[src/rtl/arith_sched.sv]
// arith_sched: round-robin scheduler in front of one shared signed
// add/sub/multiply datapath. One operation is in flight at a time; its result
// comes back on a single response channel tagged with the requester index and
// is held until the consumer accepts it.
//
// Ports:
//   clk        rising-edge clock
//   rst_n      asynchronous active-low reset
//   req_valid  per-requester request valid                      [NREQ]
//   req_ready  per-requester accept, one-hot or zero (comb.)    [NREQ]
//   req_op     per-requester opcode, slice i = [2i+1:2i]        [2*NREQ]
//              00 add, 01 sub, 10 mul, 11 reserved (error response)
//   req_a      per-requester operand A, slice i = [W*i+W-1:W*i] [W*NREQ]
//   req_b      per-requester operand B, same slicing            [W*NREQ]
//   rsp_valid  response valid (registered)
//   rsp_ready  response accept
//   rsp_id     index of the requester that issued the op        [IDW]
//   rsp_data   signed result, sign-extended to 2W bits          [2W]
//   rsp_err    reserved opcode seen; rsp_data is zero
module arith_sched #(
  parameter int NREQ    = 2,
  parameter int W       = 17,
  parameter int MUL_LAT = 2,
  parameter int IDW     = (NREQ > 1) ? $clog2(NREQ) : 1
) (
  input  logic                clk,
  input  logic                rst_n,
  input  logic [NREQ-1:0]     req_valid,
  output logic [NREQ-1:0]     req_ready,
  input  logic [2*NREQ-1:0]   req_op,
  input  logic [W*NREQ-1:0]   req_a,
  input  logic [W*NREQ-1:0]   req_b,
  output logic                rsp_valid,
  input  logic                rsp_ready,
  output logic [IDW-1:0]      rsp_id,
  output logic [2*W-1:0]      rsp_data,
  output logic                rsp_err
);

  // Counter only has to hold MUL_LAT-1.
  localparam int CW = (MUL_LAT > 1) ? $clog2(MUL_LAT) : 1;
  localparam int RW = 2 * W;

  localparam logic [1:0] OP_ADD = 2'b00;
  localparam logic [1:0] OP_SUB = 2'b01;
  localparam logic [1:0] OP_MUL = 2'b10;

  typedef enum logic [1:0] {
    ST_IDLE = 2'd0,
    ST_EXEC = 2'd1,
    ST_RESP = 2'd2
  } state_e;

  state_e          state_q, state_d;
  logic [IDW-1:0]  ptr_q, ptr_d;
  logic [1:0]      op_q, op_d;
  logic [W-1:0]    a_q, a_d;
  logic [W-1:0]    b_q, b_d;
  logic [IDW-1:0]  id_q, id_d;
  logic [CW-1:0]   cnt_q, cnt_d;
  logic            rsp_valid_q, rsp_valid_d;
  logic [IDW-1:0]  rsp_id_q, rsp_id_d;
  logic [RW-1:0]   rsp_data_q, rsp_data_d;
  logic            rsp_err_q, rsp_err_d;

  logic            gnt_found_s;
  logic            gnt_hit_s;
  logic [IDW-1:0]  gnt_idx_s;
  logic [NREQ-1:0] req_ready_s;
  logic [1:0]      gnt_op_s;
  logic [W-1:0]    gnt_a_s;
  logic [W-1:0]    gnt_b_s;
  logic [RW-1:0]   a_ext_s;
  logic [RW-1:0]   b_ext_s;
  logic [RW-1:0]   res_s;
  logic            res_err_s;

  // (base + off) mod NREQ, for base < NREQ and off <= NREQ.
  function automatic logic [IDW-1:0] rr_index(input logic [IDW-1:0] base, input int off);
    int unsigned s;
    s = {{(32-IDW){1'b0}}, base} + off;
    if (s >= NREQ) begin
      s = s - NREQ;
    end else begin
      s = s;
    end
    return s[IDW-1:0];
  endfunction

  // Round-robin search: first valid requester at or above the pointer, wrapping.
  always_comb begin
    gnt_found_s = 1'b0;
    gnt_hit_s   = 1'b0;
    gnt_idx_s   = '0;
    for (int k = 0; k < NREQ; k++) begin
      gnt_hit_s   = ~gnt_found_s & req_valid[rr_index(ptr_q, k)];
      gnt_idx_s   = gnt_hit_s ? rr_index(ptr_q, k) : gnt_idx_s;
      gnt_found_s = gnt_found_s | gnt_hit_s;
    end
  end

  // Accept decode; held at zero while reset is asserted.
  always_comb begin
    req_ready_s = '0;
    if (rst_n && (state_q == ST_IDLE) && gnt_found_s) begin
      req_ready_s[gnt_idx_s] = 1'b1;
    end else begin
      req_ready_s = '0;
    end
  end

  // Operand/opcode mux for the granted requester.
  always_comb begin
    gnt_op_s = '0;
    gnt_a_s  = '0;
    gnt_b_s  = '0;
    for (int i = 0; i < NREQ; i++) begin
      gnt_op_s = (gnt_idx_s == IDW'(i)) ? req_op[2*i +: 2] : gnt_op_s;
      gnt_a_s  = (gnt_idx_s == IDW'(i)) ? req_a[W*i +: W]  : gnt_a_s;
      gnt_b_s  = (gnt_idx_s == IDW'(i)) ? req_b[W*i +: W]  : gnt_b_s;
    end
  end

  // Shared datapath. Operands are sign-extended to 2W first, so add/sub are
  // exact and the low 2W bits of the product are the full signed product.
  always_comb begin
    a_ext_s   = {{W{a_q[W-1]}}, a_q};
    b_ext_s   = {{W{b_q[W-1]}}, b_q};
    res_s     = '0;
    res_err_s = 1'b0;
    case (op_q)
      OP_ADD:  res_s = a_ext_s + b_ext_s;
      OP_SUB:  res_s = a_ext_s - b_ext_s;
      OP_MUL:  res_s = a_ext_s * b_ext_s;
      default: begin
        res_s     = '0;
        res_err_s = 1'b1;
      end
    endcase
  end

  // Next-state logic for the IDLE -> EXEC -> RESP sequencer.
  always_comb begin
    state_d     = state_q;
    ptr_d       = ptr_q;
    op_d        = op_q;
    a_d         = a_q;
    b_d         = b_q;
    id_d        = id_q;
    cnt_d       = cnt_q;
    rsp_valid_d = rsp_valid_q;
    rsp_id_d    = rsp_id_q;
    rsp_data_d  = rsp_data_q;
    rsp_err_d   = rsp_err_q;
    case (state_q)
      ST_IDLE: begin
        if (gnt_found_s) begin
          state_d = ST_EXEC;
          op_d    = gnt_op_s;
          a_d     = gnt_a_s;
          b_d     = gnt_b_s;
          id_d    = gnt_idx_s;
          ptr_d   = rr_index(gnt_idx_s, 1);
          cnt_d   = (gnt_op_s == OP_MUL) ? CW'(MUL_LAT - 1) : '0;
        end else begin
          state_d = ST_IDLE;
        end
      end
      ST_EXEC: begin
        if (cnt_q == '0) begin
          state_d     = ST_RESP;
          rsp_valid_d = 1'b1;
          rsp_id_d    = id_q;
          rsp_data_d  = res_s;
          rsp_err_d   = res_err_s;
        end else begin
          cnt_d = cnt_q - CW'(1);
        end
      end
      ST_RESP: begin
        // Return to IDLE only; the next grant is decoded from IDLE next cycle.
        if (rsp_ready) begin
          state_d     = ST_IDLE;
          rsp_valid_d = 1'b0;
        end else begin
          state_d = ST_RESP;
        end
      end
      default: begin
        state_d     = ST_IDLE;
        rsp_valid_d = 1'b0;
      end
    endcase
  end

  // State and datapath registers; reset drops any in-flight operation.
  always_ff @(posedge clk or negedge rst_n) begin
    if (!rst_n) begin
      state_q     <= ST_IDLE;
      ptr_q       <= '0;
      op_q        <= '0;
      a_q         <= '0;
      b_q         <= '0;
      id_q        <= '0;
      cnt_q       <= '0;
      rsp_valid_q <= 1'b0;
      rsp_id_q    <= '0;
      rsp_data_q  <= '0;
      rsp_err_q   <= 1'b0;
    end else begin
      state_q     <= state_d;
      ptr_q       <= ptr_d;
      op_q        <= op_d;
      a_q         <= a_d;
      b_q         <= b_d;
      id_q        <= id_d;
      cnt_q       <= cnt_d;
      rsp_valid_q <= rsp_valid_d;
      rsp_id_q    <= rsp_id_d;
      rsp_data_q  <= rsp_data_d;
      rsp_err_q   <= rsp_err_d;
    end
  end

  assign req_ready = req_ready_s;
  assign rsp_valid = rsp_valid_q;
  assign rsp_id    = rsp_id_q;
  assign rsp_data  = rsp_data_q;
  assign rsp_err   = rsp_err_q;

endmodule

[config.mk]
export PLATFORM = asap7
export DESIGN_NAME = arith_sched
export DESIGN_NICKNAME = d
export VERILOG_FILES = /design/src/rtl/arith_sched.sv
export SDC_FILE = /design/constraint.sdc
export NUM_CORES = 1
export LEC_CHECK = 0
export BUFFER_PORTS_ARGS = -buffer_cell BUFx4_ASAP7_75t_R
export CAP_MARGIN = 5
export CORE_MARGIN = 1
export CORE_UTILIZATION = 40
export CORNER = BC
export CTS_CLUSTER_SIZE = 20
export DETAILED_ROUTE_END_ITERATION = 10
export SKIP_LAST_GASP = 1
export SYNTH_ARGS = -nofsm -noshare
export SYNTH_HDL_FRONTEND = slang
export SYNTH_SLANG_ARGS = --single-unit
[constraint.sdc]
# times in ps, capacitances in fF
create_clock -name clk -period 1290 [get_ports clk]
set_input_delay 258 -clock clk [delete_from_list [all_inputs] [get_ports clk]]
set_output_delay 258 -clock clk [all_outputs]
set_load 0.5 [all_outputs]
== Word-level counts from Yosys, hierarchy flattened ==
Cells that the tools add are included.
Cells by class
  add/subtract/negate cells: 8
  $mul: 1
  magnitude comparators: 7
  equal/unequal tests: 8
  multiplexer cells: 28
  bitwise gates (word level): 5
  reduce and logical (&&, ||, !) cells: 11
Operators with widths (number)
  34-bit case mux with 3 select lines: 1
  17-bit by 17-bit multiplier with 34-bit output: 1
  17-bit two-way mux: 2
  17-bit by 17-bit adder with 18-bit output: 1
  17-bit by 17-bit subtractor with 18-bit output: 1
  1-bit two-way mux: 17
  2-bit two-way mux: 4
  2-bit equality test, second input constant: 3
  1-bit by 2-bit less-than comparator with 1-bit output, second input constant: 3
  2-bit inequality test, second input constant: 3
  2-bit case mux with 3 select lines: 1
  2-bit AND reduction: 3
  1-bit by 1-bit adder with 2-bit output, second input constant: 2
  2-bit by 1-bit equality test with 1-bit output, second input constant: 2
  2-bit greater-or-equal comparator, second input constant: 2
  2-bit zero test: 2
  1-bit subtractor, second input constant: 4
  1-bit logical AND: 3
  1-bit inverter: 3
  1-bit case mux with 3 select lines: 1
  3-bit AND reduction: 1
  3-bit OR reduction: 1
  1-bit by 2-bit greater-or-equal comparator with 1-bit output, second input constant: 1
  1-bit case mux with 2 select lines: 1
  other kinds (5): 5
Word-level totals
  register bits after elaboration: 78
  input port bits: 77
  word-level logic and storage cells: 79

== Depth between registers and ports, before layout ==
Gate-level depths: netlist (run 1).
  word-level depth: 12
  mapped depth: 30

== Least setup slack after synthesis (run 1) ==
OpenSTA, ideal clock, no wires.
  path type: reg2reg
  from: reg b_q[6]
  to: reg rsp_data_q[32], in the netlist rsp_data[32]
  library setup time: 5.7 ps
  arrival: 698.5 ps
  data required time: 1284.3 ps
  path slack: 585.8 ps
  stages on the path, launching flop included: 31
  cells stage by stage: DFFASRHQNx1 -> BUFx2 -> BUFx2 -> BUFx2 -> NOR2x1 -> FAx1 -> INVx1 -> OR3x1 -> OA21x2 -> OA21x2 -> OA211x2 -> OAI21x1 -> FAx1 -> INVx1 -> FAx1 -> INVx1 -> FAx1 -> INVx1 -> FAx1 -> OR2x2 -> MAJx2 -> MAJx2 -> MAJx2 -> INVx1 -> NAND2x1 -> AND2x2 -> MAJx2 -> AO21x1 -> OA211x2 -> XNOR2x1 -> AO221x2
On the way
  word-level cells in the longest chain between the ends: 2
  elaborated cells between the ends (all ways): 4
  classes of those cells: 2 x add/sub; 1 x mul; 1 x mux
RTL lines
  from (decl): line 58  | logic [W-1:0] b_q, b_d;
  from (signal assigned): line 203  | b_q <= '0;
  from (signal assigned): line 215  | b_q <= b_d;
  17-bit by 17-bit multiplier with 34-bit output, or another cell as far along: line 134  | OP_MUL: res_s = a_ext_s * b_ext_s;
  34-bit case mux with 3 select lines (*): line 131  | case (op_q)
  to (signal assigned): line 220  | rsp_data_q <= rsp_data_d;
  to (decl): line 63  | logic [RW-1:0] rsp_data_q, rsp_data_d;
Every way passes the cells marked *; elsewhere a longest branch is shown, timed or not.
A chain may end at the register's enable or synchronous reset.

== Worst setup path after layout (run 1) ==
  from: reg a_q[16]
  to: reg rsp_data_q[32], in the netlist rsp_data[32]
On the way
  word-level cells in the longest chain between the ends: 2
  elaborated cells between the ends (all ways): 4
  classes of those cells: 2 x add/sub; 1 x mul; 1 x mux
RTL lines
  from (decl): line 57  | logic [W-1:0] a_q, a_d;
  from (signal assigned): line 202  | a_q <= '0;
  from (signal assigned): line 214  | a_q <= a_d;
  17-bit by 17-bit multiplier with 34-bit output, or another cell as far along: line 134
  34-bit case mux with 3 select lines (*): line 131
Marks and branches as above.

==> results of run 1 <==
## sequential cells by signal (all words and copies together), names as in the netlist
| name | cells |
|---|---|
| rsp_valid | 1 |
| rsp_id | 1 |
| op_q | 2 |
| b_q | 17 |
| cnt_q | 1 |
| rsp_data | 34 |
| ptr_q | 1 |
| rsp_err | 1 |
| id_q | 1 |
| a_q | 17 |
| state_q | 2 |
## cells by family (layout without fill, tap and decap cells)
logic type	Yosys count	count (layout)	share of synthesized area (%)
buffers and inverters	612	631	13.1
AND/OR/NAND/NOR	527	527	20.2
adder cells (fa/ha/maj)	331	331	26.8
AO/OA/AOI/OAI	311	311	15.1
XOR/XNOR	177	177	12.2
flip-flops	78	78	12.7
other	1	78	0.0187
## per-stage QoR
stage	area, µm²	setup WS, ps	std cells
finish	248	520	2311
detailed placement	246	522	2295
floorplan	237	586	2114
global placement	246	532	2295
global route	248	485	2311
CTS	248	519	2311
## synth_stat cells, types with 5 or more instances
library cell and number:
INVx1 488, FAx1 261, NOR2x1 237, BUFx2 122, XNOR2x2 103, OR2x2 96
AO21x1 89, DFFASRHQNx1 78, MAJx2 70, XOR2x2 70, AND2x2 64, OA21x2 56
OA211x2 46, NAND2x1 44, AO22x1 38, OR3x1 33, AO221x1 25, AND3x1 24
OAI21x1 20, OR4x1 13, AOI21x1 10, AO32x1 6, OA22x2 5
## per-layer routing
layer  up-vias  part of all wire, %  wire length [µm]
M7           -                    0                 0
M6           0                 0.41                23
M5           8                  1.4                79
M4          90                   14               789
M3        1254                   47              2670
M2        9791                   37              2100
M1        5758                    -                 -
## cell type report
class	instances	area [µm²]
Inverter	488	21.3
Fill cell	2973	331
Tap cell	178	5.19
Sequential cell	78	29.6
Timing Repair Buffer	127	12.8
Multi-Input combinational cell	1346	173
Clock buffer	10	1.65
Tie cell	78	3.41
Clock inverter	6	0.758
## critical path: stages, from the launching register on
cell and delay, ps:
DFFASRHQNx1 117, INVx1 58, NAND2x1 65, OA21x2 25, OA21x2 16, NOR2x1 34, FAx1 61, INVx1 17
FAx1 31, INVx1 14, FAx1 30, INVx1 14, FAx1 60, MAJx2 37, MAJx2 21, MAJx2 21
INVx1 8, NAND2x1 11, AND2x2 18, MAJx2 19, AO21x1 15, OA211x2 27, XNOR2x1 15, AO221x2 24
## worst max-delay path by stage
stage / startpoint / to / slack (ps) / cells past startpoint
after floorplan: b_q[6]$_DFFE_PN0P_ / rsp_data[32]$_DFFE_PN0P_ / 586 / 30
after global placement: a_q[16]$_DFFE_PN0P_ / rsp_data[32]$_DFFE_PN0P_ / 532 / 23
after detailed placement: a_q[16]$_DFFE_PN0P_ / rsp_data[32]$_DFFE_PN0P_ / 522 / 23
after CTS: a_q[16]$_DFFE_PN0P_ / rsp_data[32]$_DFFE_PN0P_ / 519 / 23
after global routing: a_q[16]$_DFFE_PN0P_ / rsp_data[32]$_DFFE_PN0P_ / 485 / 23
final: a_q[16]$_DFFE_PN0P_ / rsp_data[32]$_DFFE_PN0P_ / 520 / 23
==> run summary, run 1 <==
Status = complete, no violations
Number of global-route vias before repair = 16000
DRT iter0 DRCs = 467
Layout cell share with drive strength beyond 1 = 31.2%
Critical Path RT = 1331 ps
Crit path time final = 770 ps
Diodes inserted = 0
Routability Congestion = 0.607
Clk_skew = 4.78 ps
F_max = 1.30 GHz
Yosys cell types = 44
Cell taking the most area after synthesis = FAx1
Total core area = 579 µm²
M3 usage = 19.8%
Post-route ant nets = 0
Share of the synthesized area in the top cell type = 22.8%
Routed Wire Length = 5.66 mm
CP arrival = 811 ps
Clock buffer depth = 2
Commonest non-fill, non-tap cells in the layout = 488 x INVx1, 261 x FAx1, 237 x NOR2x1, 115 x BUFx4, 103 x XNOR2x2
Die footprint = 684 µm²
DP Wirelength = 4.41 mm
CP max FO = 26
Leading cell type in the layout, fill and taps excluded = INVx1
Routing usage on M4 = 4.35%
Die height = 26.2 µm
GRT Util Overall = 10.3%
Post-synth top flop = DFFASRHQNx1
1st-pass router iterations = 7
First-pass GRT wire length = 8.78 mm
I/O pin cnt = 116
Final TNS setup = 0 ps
Clk root buf = BUFx8
Post-CTS Setup Inserts = 0
Die X = 26.2 µm
Seq cells post-synth = 78
Worst hold path type = reg -> reg
Clock Pin Slew Worst Setup and Hold Paths = 15 ps
Inserted Clock Buffers = 9
Starting density of the core = 40.3%
Element type at the critical path end = flip-flop
Area contributors post-synth = FAx1 23%, DFFASRHQNx1 13%, INVx1 9.1%
# setup viols final = 0
Port Buffer Count = 115
Worst Hold End = rsp_err$_DFFE_PN0P_
Seq/Total Area, Yosys = 12.7%
Post-route DRC violation count = 0
RR Startpoint = a_q[16]$_DFFE_PN0P_
Min-delay src = rsp_err$_DFFE_PN0P_
Final Hold Viols = 0
Synthesis-to-layout area growth = 6.27%
Cell row count = 89
Synthesis Warnings = 1
Drt via density = 7.31
Startpoint Class = flip-flop
GRT M2 Usage = 25.1%
Via Count = 16900
Crit path kind = reg -> reg
Reg2Reg Setup Slack = 520 ps
Hold Path Cell Cnt = 1
Hold Buf Count CTS = 0
TritonCTS Sinks = 78
CTS tree = built
Mapped cell area = 233 µm²
Cells after Synth = 2037
# nets final = 2466
Largest net degree at the start of global routing = 81
Final worst-path cycle share = 59.7%
Fin Hold WS = 38.0 ps
Worst Max-Slew Pin Slew = 225 ps
Mean Syn Cell Area = 0.115 µm²
Avg WL per Cell = 2.45 µm
Busiest layer in global routing = M2
RR Endpoint = rsp_data[32]$_DFFE_PN0P_
Htree depth = 3
Clock latency on the worst-skew pair = 47 ps
Reg2reg path depth = 23
Async set-reset flop share out of synthesis = 100%
Max Cap Violations = 0
Final Util = 42.8%
Fin. max-slew vios = 0
Post-CTS sizing = 0
Slew headroom = 29.8%
RSZ-0062 raised after global routing = false
Total congestion overflow = 0
Power of run 1 is left out: the tool's default activity adds up to more than one toggle a clock period on the data nets, which glitch-free logic cannot reach.
==> inputs of run 2 (changes only) <==
==> constraint.sdc (replaced) <==
# times in ps, capacitances in fF
create_clock -name clk -period 670 [get_ports clk]
set_input_delay 134 -clock clk [delete_from_list [all_inputs] [get_ports clk]]
set_output_delay 134 -clock clk [all_outputs]
set_load 0.5 [all_outputs]
==> run summary, run 2 (synthesis gave the netlist of run 1 again) <==
Clock buffer depth = 2 (unchanged)
Inserted Clock Buffers = 9 (unchanged)
Die height = 26.2 µm (unchanged)
Cell row count = 89 (unchanged)
CP max FO = 11 (-58%)
Leading cell type in the layout, fill and taps excluded = INVx1
Worst hold path type = reg -> reg
Max Cap Violations = 0 (unchanged)
Placement-stage cell area = 252 µm² (+2.8%)
Via Count = 17200 (+1.7%)
DP Wirelength = 4.72 mm (+7.1%)
Clk_skew = 4.33 ps (-0.448 ps)
I/O pin cnt = 116 (unchanged)
Reg2reg path depth = 20 (-13%)
Routability Congestion = 0.606 (-0.20%)
RR Endpoint = rsp_data[30]$_DFFE_PN0P_
Avg WL per Cell = 2.43 µm (-0.97%)
Clock Pin Slew Worst Setup and Hold Paths = 13 ps (-2 ps)
DRT iter0 DRCs = 469 (+0.43%)
Fin. max-slew vios = 0 (unchanged)
Post-CTS sizing = 0 (unchanged)
Routed Wire Length = 5.78 mm (+2.0%)
F_max = 1.54 GHz (+18%)
Largest register FFs = 34 (unchanged)
Worst Hold End = rsp_err$_DFFE_PN0P_
Number of global-route vias before repair = 16000 (+0.13%)
CP arrival = 682 ps (-129 ps)
Synthesis-to-layout area growth = 9.53%
Crit path time final = 650 ps (-120 ps)
Total core area = 579 µm² (unchanged)
Starting density of the core = 40.3% (unchanged)
Post-CTS Setup Inserts = 0 (unchanged)
Die X = 26.2 µm (unchanged)
Slew headroom = 41.9% (+12 points)
Final Hold Viols = 0 (unchanged)
Final TNS setup = 0 ps (unchanged)
Port Buffer Count = 115 (unchanged)
Crit path kind = reg -> reg
Hold Path Cell Cnt = 1 (unchanged)
Drt via density = 7.22 (-1.3%)
# setup viols final = 0 (unchanged)
GRT Util Overall = 10.5% (+0.20 points)
Layout cell share with drive strength beyond 1 = 33.4% (+2.2 points)
Commonest non-fill, non-tap cells in the layout = 488 x INVx1, 261 x FAx1, 237 x NOR2x1, 115 x BUFx4, 103 x XNOR2x2
Fin Hold WS = 38.2 ps (+0.215 ps)
Diodes inserted = 0 (unchanged)
Startpoint Class = flip-flop
Htree depth = 3 (unchanged)
Post-route cell area = 256 µm² (+3.1%)
WL M3 = 2.71 mm (+1.6%)
Hold Buf Count CTS = 0 (unchanged)
M4 routed WL = 767 µm (-2.8%)
CTS tree = built
Largest net degree at the start of global routing = 81 (unchanged)
Min-delay src = rsp_err$_DFFE_PN0P_
TritonCTS Sinks = 78 (unchanged)
Element type at the critical path end = flip-flop
DRT M2 WL = 2.21 mm (+5.3%)
RSZ-0062 raised after global routing = false
# nets final = 2537 (+2.9%)
Reg2Reg Setup Slack = 20 ps (-500 ps)
Post-route ant nets = 0 (unchanged)
Die footprint = 684 µm² (unchanged)
Worst Max-Slew Pin Slew = 186 ps (-38.9 ps)
Total congestion overflow = 0 (unchanged)
Clk root buf = BUFx8
RR Startpoint = a_q[5]$_DFFE_PN0P_
Clock latency on the worst-skew pair = 47 ps (about the same)
Status = complete, no violations
Post-route DRC violation count = 0 (unchanged)
1st-pass router iterations = 6 (-1)
Final worst-path cycle share = 97.0% (+37 points)
Critical Path RT = 702 ps (-629 ps)
First-pass GRT wire length = 8.92 mm (+1.5%)
## run 2: metrics by stage
step           utilization [%]  instances  setup WS [ps]
2_1_floorplan                -       2114          -2.42
3_3_place_gp              43.6       2358           25.6
3_5_place_dp              43.6       2358           20.9
4_1_cts                   44.0       2373           18.3
5_1_grt                   44.2       2381          0.158
6_report                  44.2       2381           20.0
## run 2: cell type report
cell class	count	area [µm²]
Fill cell	2998	323
Multi-Input combinational cell	1346	173
Sequential cell	78	29.6
Inverter	488	21.3
Timing Repair Buffer	198	20.5
Tap cell	178	5.19
Tie cell	78	3.41
Clock buffer	11	1.98
Clock inverter	4	0.365
## run 2: per-layer routing
metal,track usage [%],vias to the layer above
M7,0,-
M6,0,0
M5,1.17,2
M4,3.32,97
M3,20.1,1258
M2,26.7,9925
M1,-,5900
## run 2: worst max path at each step
| stage | cells past startpoint | endpoint | start |
|---|---|---|---|
| after floorplan | 30 | rsp_data[32]$_DFFE_PN0P_ | b_q[6]$_DFFE_PN0P_ |
| after global placement | 21 | rsp_data[30]$_DFFE_PN0P_ | b_q[6]$_DFFE_PN0P_ |
| after detailed placement | 21 | rsp_data[30]$_DFFE_PN0P_ | b_q[6]$_DFFE_PN0P_ |
| after CTS | 20 | rsp_data[30]$_DFFE_PN0P_ | a_q[4]$_DFFE_PN0P_ |
| after global routing | 18 | rsp_data[33]$_DFFE_PN0P_ | a_q[16]$_DFFE_PN0P_ |
| final | 20 | rsp_data[30]$_DFFE_PN0P_ | a_q[5]$_DFFE_PN0P_ |
## run 2: critical path, cell delays in order, from the launching register on
cell and delay (ps):
DFFASRHQNx1 49, BUFx3 27, INVx1 23, OA211x2 33
OR2x2 21, FAx1 40, BUFx3 22, XOR2x2 29
XNOR2x2 29, FAx1 46, FAx1 47, FAx1 47
AOI211x1 13, OA211x2 31, OR5x1 43, OA211x2 31
AOI211x1 12, AO21x2 21, OR2x2 20, AND5x1 30
OR3x2 13
Power of run 2 is left out for the same reason.
